**config.mk**
```make
export PLATFORM = asap7
export DESIGN_NAME = led_shift_out
export DESIGN_NICKNAME = d
export VERILOG_FILES = /design/src/rtl/led_shift_out.sv
export SDC_FILE = /design/constraint.sdc
export NUM_CORES = 1
export LEC_CHECK = 0
export ABC_AREA = 1
export BUFFER_PORTS_ARGS = -buffer_cell BUFx2_ASAP7_75t_R
export CAP_MARGIN = 20
export CORE_MARGIN = 2
export CORE_UTILIZATION = 54
export CORNER = TC
export CTS_CLUSTER_DIAMETER = 20
export DETAILED_ROUTE_END_ITERATION = 8
export GPL_TIMING_DRIVEN = 0
export PLACE_DENSITY = 0.75
export RECOVER_POWER = 50
export SLEW_MARGIN = 30
export SYNTH_ARGS = -nofsm -noshare
export SYNTH_HDL_FRONTEND = slang
export SYNTH_SLANG_ARGS = --single-unit
```
**constraint.sdc**
```tcl
# times in ps, capacitances in fF
create_clock -name CLK -period 700 [get_ports CLK]
set_input_delay 210 -clock CLK [delete_from_list [all_inputs] [get_ports CLK]]
set_output_delay 210 -clock CLK [all_outputs]
set_load 5 [all_outputs]
```
**src/rtl/led_shift_out.sv**
```systemverilog
// led_shift_out
//   Watches the LED bus and, whenever its value differs from the last value
//   sent, serialises it to a 74HC595-style shift register. The serial lines
//   are sclk, sdata and slatch. Changes that arrive while a transfer is in
//   flight are not queued: on return to IDLE only the current LED value is
//   compared and sent, and every change seen while busy is counted.
//
// Parameters
//   WIDTH     : bits per transfer (width of LED)
//   CLKDIV    : CLK cycles per sclk half-period and per latch pulse (>= 1)
//   MSB_FIRST : 1 = shift bit WIDTH-1 first, 0 = shift bit 0 first
//
// Ports
//   CLK       in   system clock, rising edge
//   RST       in   asynchronous active-high reset
//   LED       in   value to display
//   sclk      out  serial clock (external register samples on rising edge)
//   sdata     out  serial data
//   slatch    out  storage-register latch pulse, active high
//   busy      out  high while a transfer is in progress
//   coalesced out  saturating count of LED changes seen while busy
module led_shift_out #(
  parameter int WIDTH     = 8,
  parameter int CLKDIV    = 4,
  parameter bit MSB_FIRST = 1'b1
) (
  input  logic             CLK,
  input  logic             RST,
  input  logic [WIDTH-1:0] LED,
  output logic             sclk,
  output logic             sdata,
  output logic             slatch,
  output logic             busy,
  output logic [7:0]       coalesced
);

  localparam int DIV_W = (CLKDIV > 1) ? $clog2(CLKDIV) : 1;
  localparam int CNT_W = $clog2(WIDTH + 1);

  localparam logic [DIV_W-1:0] DIV_LOAD = DIV_W'(CLKDIV - 1);
  localparam logic [DIV_W-1:0] DIV_ZERO = '0;
  localparam logic [DIV_W-1:0] DIV_ONE  = DIV_W'(1);
  localparam logic [CNT_W-1:0] CNT_LOAD = CNT_W'(WIDTH);
  localparam logic [CNT_W-1:0] CNT_ONE  = CNT_W'(1);

  typedef enum logic [1:0] {
    IDLE     = 2'd0,
    SHIFT_LO = 2'd1,
    SHIFT_HI = 2'd2,
    LATCH    = 2'd3
  } state_t;

  state_t             state_q, state_d;
  logic [WIDTH-1:0]   shift_q, shift_d;
  logic [WIDTH-1:0]   last_q, last_d;
  logic               force_q, force_d;
  logic [DIV_W-1:0]   div_q, div_d;
  logic [CNT_W-1:0]   cnt_q, cnt_d;
  logic [WIDTH-1:0]   led_q;
  logic [7:0]         coal_q, coal_d;
  logic               sclk_q, sclk_d;
  logic               sdata_q, sdata_d;
  logic               slatch_q, slatch_d;
  logic               busy_q, busy_d;

  // Bit presented on sdata and the shifted register, chosen by direction.
  logic               first_bit_d;
  logic [WIDTH-1:0]   shift_adv;

  generate
    if (MSB_FIRST) begin : g_msb
      assign first_bit_d = shift_d[WIDTH-1];
      assign shift_adv   = shift_q << 1;
    end else begin : g_lsb
      assign first_bit_d = shift_d[0];
      assign shift_adv   = shift_q >> 1;
    end
  endgenerate

  always_comb begin
    state_d  = state_q;
    shift_d  = shift_q;
    last_d   = last_q;
    force_d  = force_q;
    div_d    = div_q;
    cnt_d    = cnt_q;
    coal_d   = coal_q;

    case (state_q)
      IDLE: begin
        if (force_q || (LED != last_q)) begin
          shift_d = LED;
          last_d  = LED;
          force_d = 1'b0;
          cnt_d   = CNT_LOAD;
          div_d   = DIV_LOAD;
          state_d = SHIFT_LO;
        end
      end
      SHIFT_LO: begin
        if (div_q == DIV_ZERO) begin
          div_d   = DIV_LOAD;
          state_d = SHIFT_HI;
        end else begin
          div_d = div_q - DIV_ONE;
        end
      end
      SHIFT_HI: begin
        if (div_q == DIV_ZERO) begin
          div_d = DIV_LOAD;
          cnt_d = cnt_q - CNT_ONE;
          // cnt_q == 1 means the bit just clocked out was the last one.
          if (cnt_q != CNT_ONE) begin
            shift_d = shift_adv;
            state_d = SHIFT_LO;
          end else begin
            state_d = LATCH;
          end
        end else begin
          div_d = div_q - DIV_ONE;
        end
      end
      LATCH: begin
        if (div_q == DIV_ZERO) begin
          state_d = IDLE;
        end else begin
          div_d = div_q - DIV_ONE;
        end
      end
      default: state_d = IDLE;
    endcase

    // Changes are counted against the previous-cycle copy, not last_sent,
    // so every intermediate value that gets dropped is accounted for.
    if (busy_q && (LED != led_q) && (coal_q != 8'hFF)) begin
      coal_d = coal_q + 8'd1;
    end

    // Outputs are registered from the next state so they line up with it.
    sclk_d   = (state_d == SHIFT_HI);
    slatch_d = (state_d == LATCH);
    busy_d   = (state_d != IDLE);
    sdata_d  = ((state_d == SHIFT_LO) || (state_d == SHIFT_HI)) ? first_bit_d : 1'b0;
  end

  always_ff @(posedge CLK or posedge RST) begin
    if (RST) begin
      state_q  <= IDLE;
      shift_q  <= '0;
      last_q   <= '0;
      force_q  <= 1'b1;
      div_q    <= '0;
      cnt_q    <= '0;
      led_q    <= '0;
      coal_q   <= '0;
      sclk_q   <= 1'b0;
      sdata_q  <= 1'b0;
      slatch_q <= 1'b0;
      busy_q   <= 1'b0;
    end else begin
      state_q  <= state_d;
      shift_q  <= shift_d;
      last_q   <= last_d;
      force_q  <= force_d;
      div_q    <= div_d;
      cnt_q    <= cnt_d;
      led_q    <= LED;
      coal_q   <= coal_d;
      sclk_q   <= sclk_d;
      sdata_q  <= sdata_d;
      slatch_q <= slatch_d;
      busy_q   <= busy_d;
    end
  end

  assign sclk      = sclk_q;
  assign sdata     = sdata_q;
  assign slatch    = slatch_q;
  assign busy      = busy_q;
  assign coalesced = coal_q;

endmodule

```
==> results of run 1 <==
## registers in the layout, summed over array words and instances (netlist names)
name,count
sclk,1
sdata,1
busy,1
led_q,8
cnt_q,4
div_q,2
last_q,8
slatch,1
state_q,2
shift_q,8
coalesced,8
force_q,1
## through the flow
step	util	std cells	worst slack (ps)
2_1_floorplan	-	286	274
3_3_place_gp	0.655	365	229
3_5_place_dp	0.663	367	228
4_1_cts	0.673	374	291
5_1_grt	0.667	374	285
6_report	0.667	374	290
## worst max-delay path by stage
stage               slack, ps  cells past startpoint                     end  startpoint
finish                    290                      9    cnt_q[1]$_DFFE_PP0P_      LED[1]
global route              285                      9  shift_q[0]$_DFFE_PP0P_      LED[0]
CTS                       291                     10  shift_q[3]$_DFFE_PP0P_      LED[3]
detailed placement        228                     10  shift_q[5]$_DFFE_PP0P_      LED[3]
global placement          229                     10  shift_q[3]$_DFFE_PP0P_      LED[0]
floorplan                 274                      8  shift_q[0]$_DFFE_PP0P_      LED[4]
## metal layers
metal  wire length, um  share of wire  vias up  global-route usage
M5                  24          0.046        0              0.0172
M6                   0              0        0                   0
M1                   -              -      851                   -
M7                   0              0        -                   0
M4                  38          0.072       21              0.0133
M2                 213           0.41     1178               0.102
M3                 249           0.47       77              0.0889
## power groups by stage
stage | combinational, mW | clock [mW] | sequential [mW]
6_report | 0.0619 | 0.0354 | 0.0759
5_1_grt | 0.0650 | 0.0383 | 0.0764
4_1_cts | 0.0633 | 0.0362 | 0.0759
3_5_place_dp | 0.0631 | 0 | 0.0780
3_3_place_gp | 0.0615 | 0 | 0.0778
2_1_floorplan | 0.0504 | 0 | 0.0773
## Yosys cell counts (2+ instances only)
library cell   n
AND2x2         5
AND3x1         2
AO21x1         9
AOI22x1        6
BUFx6f         2
DFFASRHQNx1   45
INVx1         35
INVx2          5
NAND2x1       24
NAND2x2        5
NAND3x1        5
NOR2x1        27
NOR2x2         2
OAI21x1       32
OR2x2          2
OR3x1          3
XNOR2x2       12
XOR2x2        13
## kinds of logic (layout without fill, tap and decap cells)
| family | count (synthesis) | in the layout | share of synthesized area |
|---|---|---|---|
| AND/OR/NAND/NOR | 78 | 78 | 0.209 |
| XOR/XNOR | 25 | 25 | 0.109 |
| AO/OA/AOI/OAI | 49 | 49 | 0.153 |
| buffers and inverters | 44 | 74 | 0.0620 |
| flip-flops | 45 | 45 | 0.465 |
| other | 1 | 45 | 0.00119 |
## critical path, delay by kind of cell
kind,cells,cell delay (ps)
buffers and inverters,3,70
AND/OR/NAND/NOR,3,70
AO/OA/AOI/OAI,2,59
XOR/XNOR,1,31
## cell type report
| type | instances | area [sq um] | share of cell area |
|---|---|---|---|
| plain buffers | 4 | 0.452 | 0.0106 |
| tie cells | 45 | 1.97 | 0.0462 |
| well taps | 58 | 1.69 | 0.0397 |
| multi-input cells | 152 | 17.3 | 0.406 |
| repair buffers | 23 | 1.68 | 0.0394 |
| clock buffers | 7 | 0.612 | 0.0144 |
| flip-flops and latches | 45 | 17.1 | 0.401 |
| inverters | 40 | 1.82 | 0.0428 |
==> results by stage, run 1 <==
Worst setup path:
- The worst setup path is launched from an input port.
- Data on the critical path arrives at its endpoint at 445 ps.
- In this run the critical register-to-register path is captured at coalesced[0]$_DFFE_PP0P_.
- STA classifies the critical path endpoint as a flip-flop.
- By startpoint and endpoint, the worst setup path is classified as input port to flip-flop.
- In this run the critical register-to-register path is launched from coalesced[0]$_DFFE_PP0P_.
- For this run, the slowest stage of the critical path takes ~43 ps.
- Walking the worst path, the cells encountered are BUFx2 -> XOR2x2 -> AND2x2 -> NAND2x2 -> INVx1 -> AOI21x1 -> NOR2x2 -> BUFx6f -> OAI21x1.
- The cell type of the slowest stage on the worst timing path is AOI21x1.
- The number of cells on the worst reg-to-reg path is 7.
- The largest fanout on the critical path is 10.
- For flop-to-flop paths, the worst setup slack is 396 ps.
- Data on the critical path is required at its endpoint by 735 ps.

Floorplanning:
- The total die area is around 150 sq um.
- The initial cell density of the core is 0.575.
- In this run the core area contains 29 standard-cell rows.
- The core region is around 64 sq um.
- The chip height is 12.2 um.
- The number of top-level pins is 22.
- The die is 12.2 um wide.

Power and ir drop:
- The clock network fraction of total power is 0.204.
- The internal power consumption is 0.109 mW.
- In this run the power spent charging and discharging nets is 0.0646 mW.
- The share of total power dissipated in sequential elements is 0.438.
- Of the total power, combinational logic draws 0.357.
- The design draws between 0.15 and 0.2 mW.
- The leakage power of the design is 29.9 nW.
- The power density of the placed cells is 4070 nW/um^2.
- Of the total power, the share spent switching nets is 0.373.
- The highest ir drop seen on vdd is 1.06 mV.

Layout:
- The layout overhead on the synthesized area is 16.1%.
- The number of nets in the layout is 326.
- The number of diodes added for antenna fixing is 0.
- The total of fill cells in the finished design is 351.
- The top cell types in the final layout, fill and taps aside, are DFFASRHQNx1, TIEHIx1, INVx1.
- The area of all placed cells without fillers is approximately 43 sq um.
- Of the cells placed in the final design, the portion with a size suffix greater than 1 is 0.253.

Clock tree:
- The quantity of gates resized following cts is 0.
- In this run the post-CTS setup repair buffer count came out at 0.
- The clock-pin transition on the worst setup and hold timing paths is 36 ps.
- For this design, the sink count on the clock tree is 45.
- The CTS root buffer is BUFx2.
- In this run, post-CTS hold repair placed 0 buffers.
- The clock passes through at most 2 buffers.
- The latest clock arrival within the worst-skew pair is about 54 ps.
- The clock tree from TritonCTS is built.
- The level count of the clock H-tree is 2.
- Counting the buffers created by CTS gives 5.

Global routing:
- Entering global routing, the biggest net connects 20 pins.
- The global-route total usage across every layer is 0.0454.
- The number of global-route vias before repair is 2033.
- The global-route wire length before repair is ~910 um.
- The aggregate global routing overflow is 0.

Detailed routing:
- The post-detailed-routing wire length is 525 um.
- For this run, design rule violations remaining after detail routing come to 0.
- The total via count in the routed design is 2127.
- The number of DRC violations after detailed-routing iteration 0 is 40.
- The number of nets still failing antenna checks after routing is 0.
- The wire length per cell after detailed routing is 1.40 um.
- The via-per-instance ratio is 5.69.
- The pre-antenna-repair detailed-routing pass consisted of 2 iterations.

Timing:
- At the pin with the least slew margin, the transition time is 92.3 ps.
- The worst clock skew is 5.22 ps.
- In the final timing run, aggregate negative setup slack is 0 ps.
- The maximum clock frequency is 2440 MHz.
- Setup repair after global routing left no endpoint under its margin.
- The worst slew slack as a fraction of its limit is 0.712.
- Of the available clock period, the critical path in the final layout requires 0.586.
- The max-slew violation total from the final report is 0.
- The number of hold-slack violations in the final timing report was 0.
- The final setup violation count is 0.
- The final hold slack is 56.9 ps.
- The clock period minus worst slack is 410 ps.

Synthesis:
- The fraction of post-synthesis cell area in the top cell type by area is 0.465.
- The biggest area contributor in the post-synthesis netlist is DFFASRHQNx1.
- The proportion of register bits with asynchronous set or reset after synthesis is 1.00.
- The share of the Yosys chip area taken by registers is 0.465.
- By area the synthesized netlist is led by DFFASRHQNx1, OAI21x1, NOR2x1.
- Synthesis produced 242 cells.
- The number of synthesized register bits is 45.
- The per-instance average area after synthesis is 0.152 sq um.
- For this run, the number of Yosys warnings is 1.
- The leading register cell type out of synthesis is DFFASRHQNx1.
- After synthesis, the netlist uses 26 different library cells.
- The post-synthesis instance area is 36.7 sq um.

Min path:
- Along the worst hold path, the cell count comes to 1.
- The start point of the worst hold path is last_q[0]$_DFFE_PP0P_.
- The worst-case hold path end point is last_q[0]$_DFFE_PP0P_.
- The worst hold-check path type is flip-flop to flip-flop.

Placement:
- Detailed placement ended at an HPWL of approximately 430 um.
- Routability-driven placement finished with a final weighted congestion of 0.548.
- The count of buffers inserted at the top-level ports is 21.
- The standard cell area after detailed placement is between 40 and 50 sq um.

Flow run:
- The count of maximum capacitance violations is 0.

Outcome:
- The flow ran to the end, and the final reports show no timing, DRC or antenna violations.
No activity file was read; power rests on OpenSTA's default activity.
==> run 2: changes to the inputs <==
PLACE_DENSITY = 0.78   (was 0.75)
clock period = 340 ps   (was 700 ps; I/O delays follow)
==> results by stage, run 2 (synthesized netlist as in run 1, its figures left out) <==
Clock tree:
- The clock-pin transition on the worst setup and hold timing paths was 44 ps (+8 ps).
- The tree is rooted in a BUFx2.
- The maximum clock insertion buffer count is 2 (unchanged).
- The quantity of gates resized following cts came to 0 (unchanged).
- The TritonCTS buffer count is 5 (unchanged).
- The latest clock arrival within the worst-skew pair came to 57 ps (+2 ps).
- The number of buffers inserted by hold repair at cts was 0 (unchanged).
- The number of clock sinks seen by CTS was 45 (unchanged).
- The count of buffers added by post-CTS timing repair for setup is 0 (unchanged).
- TritonCTS built the clock tree.
- The level count of the clock H-tree was 2 (unchanged).

Outcome:
- The run finished with clean final reports.

Placement:
- The detailed placer's ending HPWL is 439 um (+2.1%).
- The worst slack after detailed placement is -25.8 ps (-254 ps).
- The standard cell area after detailed placement is 42.2 sq um (-0.28%).
- The count of buffers inserted at the top-level ports came to 21 (unchanged).
- The weighted congestion reported at the end of routability-driven placement is 0.510 (-7.0%).

Detailed routing:
- The total via count in the routed design is 2130 (+0.14%).
- The number of optimization iterations in the first detailed-route pass came to 2 (unchanged).
- The via-per-instance ratio is 5.68 (-0.13%).
- The number of nets still failing antenna checks after routing is 0 (unchanged).
- The post-detailed-routing wire length is 532 um (+1.3%).
- The wire length per cell after detailed routing is 1.42 um (+1.1%).
- The DRC violation count after routing is 0 (unchanged).
- The number of DRC violations after detailed-routing iteration 0 is 29 (-28%).

Timing:
- The setup slack of the critical path after layout came to 32.4 ps (-258 ps).
- Setup repair after global routing left no endpoint under its margin.
- The clock period minus worst slack is between 300 and 400 ps.
- Timing would allow up to ~3300 MHz.
- The final hold slack was 40.5 ps (-16.4 ps).
- The post-route fraction of the period consumed by the critical path is 0.905.
- The worst clock skew came to 6.71 ps (+1.49 ps).
- The transition time at the pin with the least slew margin came to 125 ps (+32.6 ps).
- The worst slew slack as a fraction of its limit came to 0.610 (-0.102).
- The max-slew violation total from the final report is 0 (unchanged).
- The final setup violation count is 0 (unchanged).
- The number of hold-slack violations in the final timing report is 0 (unchanged).

Worst setup path:
- The required time at the endpoint of the critical path is 376 ps (-359 ps).
- The slack of the worst reg-to-reg path is 32 ps (-364 ps).
- The largest fanout on the critical path is 10 (unchanged).
- For this design, the slowest cell found on the critical path is DFFASRHQNx1.
- The critical path in this run is classified as flip-flop to flip-flop.
- The longest individual stage delay on the worst path came to 75 ps (+32 ps).
- The worst setup path is captured at a flip-flop.
- Walking the worst path, the cells encountered are XOR2x2 -> AND2x2 -> NAND2x2 -> INVx1 -> AOI21x1 -> NOR2x2 -> BUFx6f -> OAI21x1 -> NAND2x1.
- The worst path arrival time is 343 ps (-101 ps).
- The worst setup path is launched from a flip-flop.

Flow run:
- The count of maximum capacitance violations is 0 (unchanged).

Floorplanning:
- The number of rows in the core area is 29 (unchanged).
- The initial cell density of the core was 0.575 (unchanged).
- The overall die width is 12.2 um (unchanged).
- The number of top-level pins is 22 (unchanged).
- The chip height is 12.2 um (unchanged).
- The area of the core region is 63.8 sq um (unchanged).
- The total die area came to 150 sq um (unchanged).

Layout:
- The sequential standard cell area is 17.1 sq um (unchanged).
- The multi-input gate area in the final layout is 17.3 sq um (unchanged).
- The number of diodes added for antenna fixing is 0 (unchanged).
- The layout overhead on the synthesized area is 16.7%.
- The number of nets in the layout is 326 (unchanged).
- The area of all placed cells without fillers is 42.8 sq um (+0.55%).
- The top cell types in the final layout, fill and taps aside, are DFFASRHQNx1, TIEHIx1, INVx1.
- The layout cell share with drive strength beyond 1 is 0.256 (+0.00236).
- The total of fill cells in the finished design is 357 (+1.7%).

Power and ir drop:
- The highest ir drop seen on vdd is 2.58 mV (+140%).
- The leakage power of the design was 30.3 nW (+1.2%).
- The overall power of the completed layout came to 0.373 mW (+120%).
- The power density of the placed cells is 8710 nW/um^2 (+110%).

Global routing:
- The peak-usage layer in the global routing report is M3.
- The aggregate global routing overflow is 0 (unchanged).
- The global-route total usage across every layer is 0.0470 (+0.00158).
- The maximum number of pins on one net before global-route repair is 19 (-5.0%).
- The M4 usage in global routing is 0.0149 (+0.00159).
- The global-route wire length before repair is 942 um (+3.5%).
- The global-route M2 utilization is 0.0987 (-0.00352).
- The number of global-route vias before repair is 2150 (+5.8%).
- The M3 routing resource usage after global routing is 0.0992 (+0.0103).

Min path:
- The worst hold-check path type is input port to flip-flop.
-- run 2: changes by cell type in the layout (fill, tap and decap cells not counted), sizes merged --
cell  before  now
INV       40   41
-- run 2: path summary, 6_finish.rpt --
check / startpoint / to / depth (start not counted)
max: last_q[1]$_DFFE_PP0P_ / shift_q[3]$_DFFE_PP0P_ / 9
min: LED[4] / led_q[4]$_DFF_PP0_ / 1
max reg2reg: last_q[1]$_DFFE_PP0P_ / shift_q[3]$_DFFE_PP0P_ / 9
min reg2reg: last_q[0]$_DFFE_PP0P_ / last_q[0]$_DFFE_PP0P_ / 1
max in group asynchronous: RST / force_q$_DFFE_PP1P_ / 4
min in group asynchronous: RST / coalesced[2]$_DFFE_PP0P_ / 2
-- run 2: per-stage QoR --
step / std cells / util / TNS (ps)
finish: 375 / 0.671 / 0
global route: 375 / 0.671 / 0
CTS: 375 / 0.675 / 0
detailed placement: 367 / 0.661 / -290
global placement: 365 / 0.655 / -261
floorplan: 286 / - / 0
-- run 2: area by class of cell --
type	count	share of cell area
Multi-Input combinational cell	152	0.404
Sequential cell	45	0.398
Tie cell	45	0.0460
Inverter	40	0.0426
Tap cell	58	0.0395
Timing Repair Buffer	23	0.0392
Clock buffer	7	0.0174
Buffer	4	0.0106
Clock inverter	1	0.00238
-- run 2: report_power, final --
part,internal (mW),switching [mW]
registers,0.141,0.0147
logic,0.0543,0.0729
clock network,0.0391,0.0508
total,0.235,0.138
-- run 2: critical path, delay by kind of cell, from the launching register on --
family                    cells  cell delay (ps)
xor gates and xnor gates      1               40
and+or+nand+nor               4               78
buffers and inverters         2               44
AOI/OAI and AO/OA             2               47
DFF                           1               75
-- run 2: layer usage --
metal | wire length, um | vias up
M7 | 0 | -
M2 | 208 | 1211
M1 | - | 852
M4 | 29 | 15
M3 | 273 | 52
M6 | 0 | 0
M5 | 21 | 0
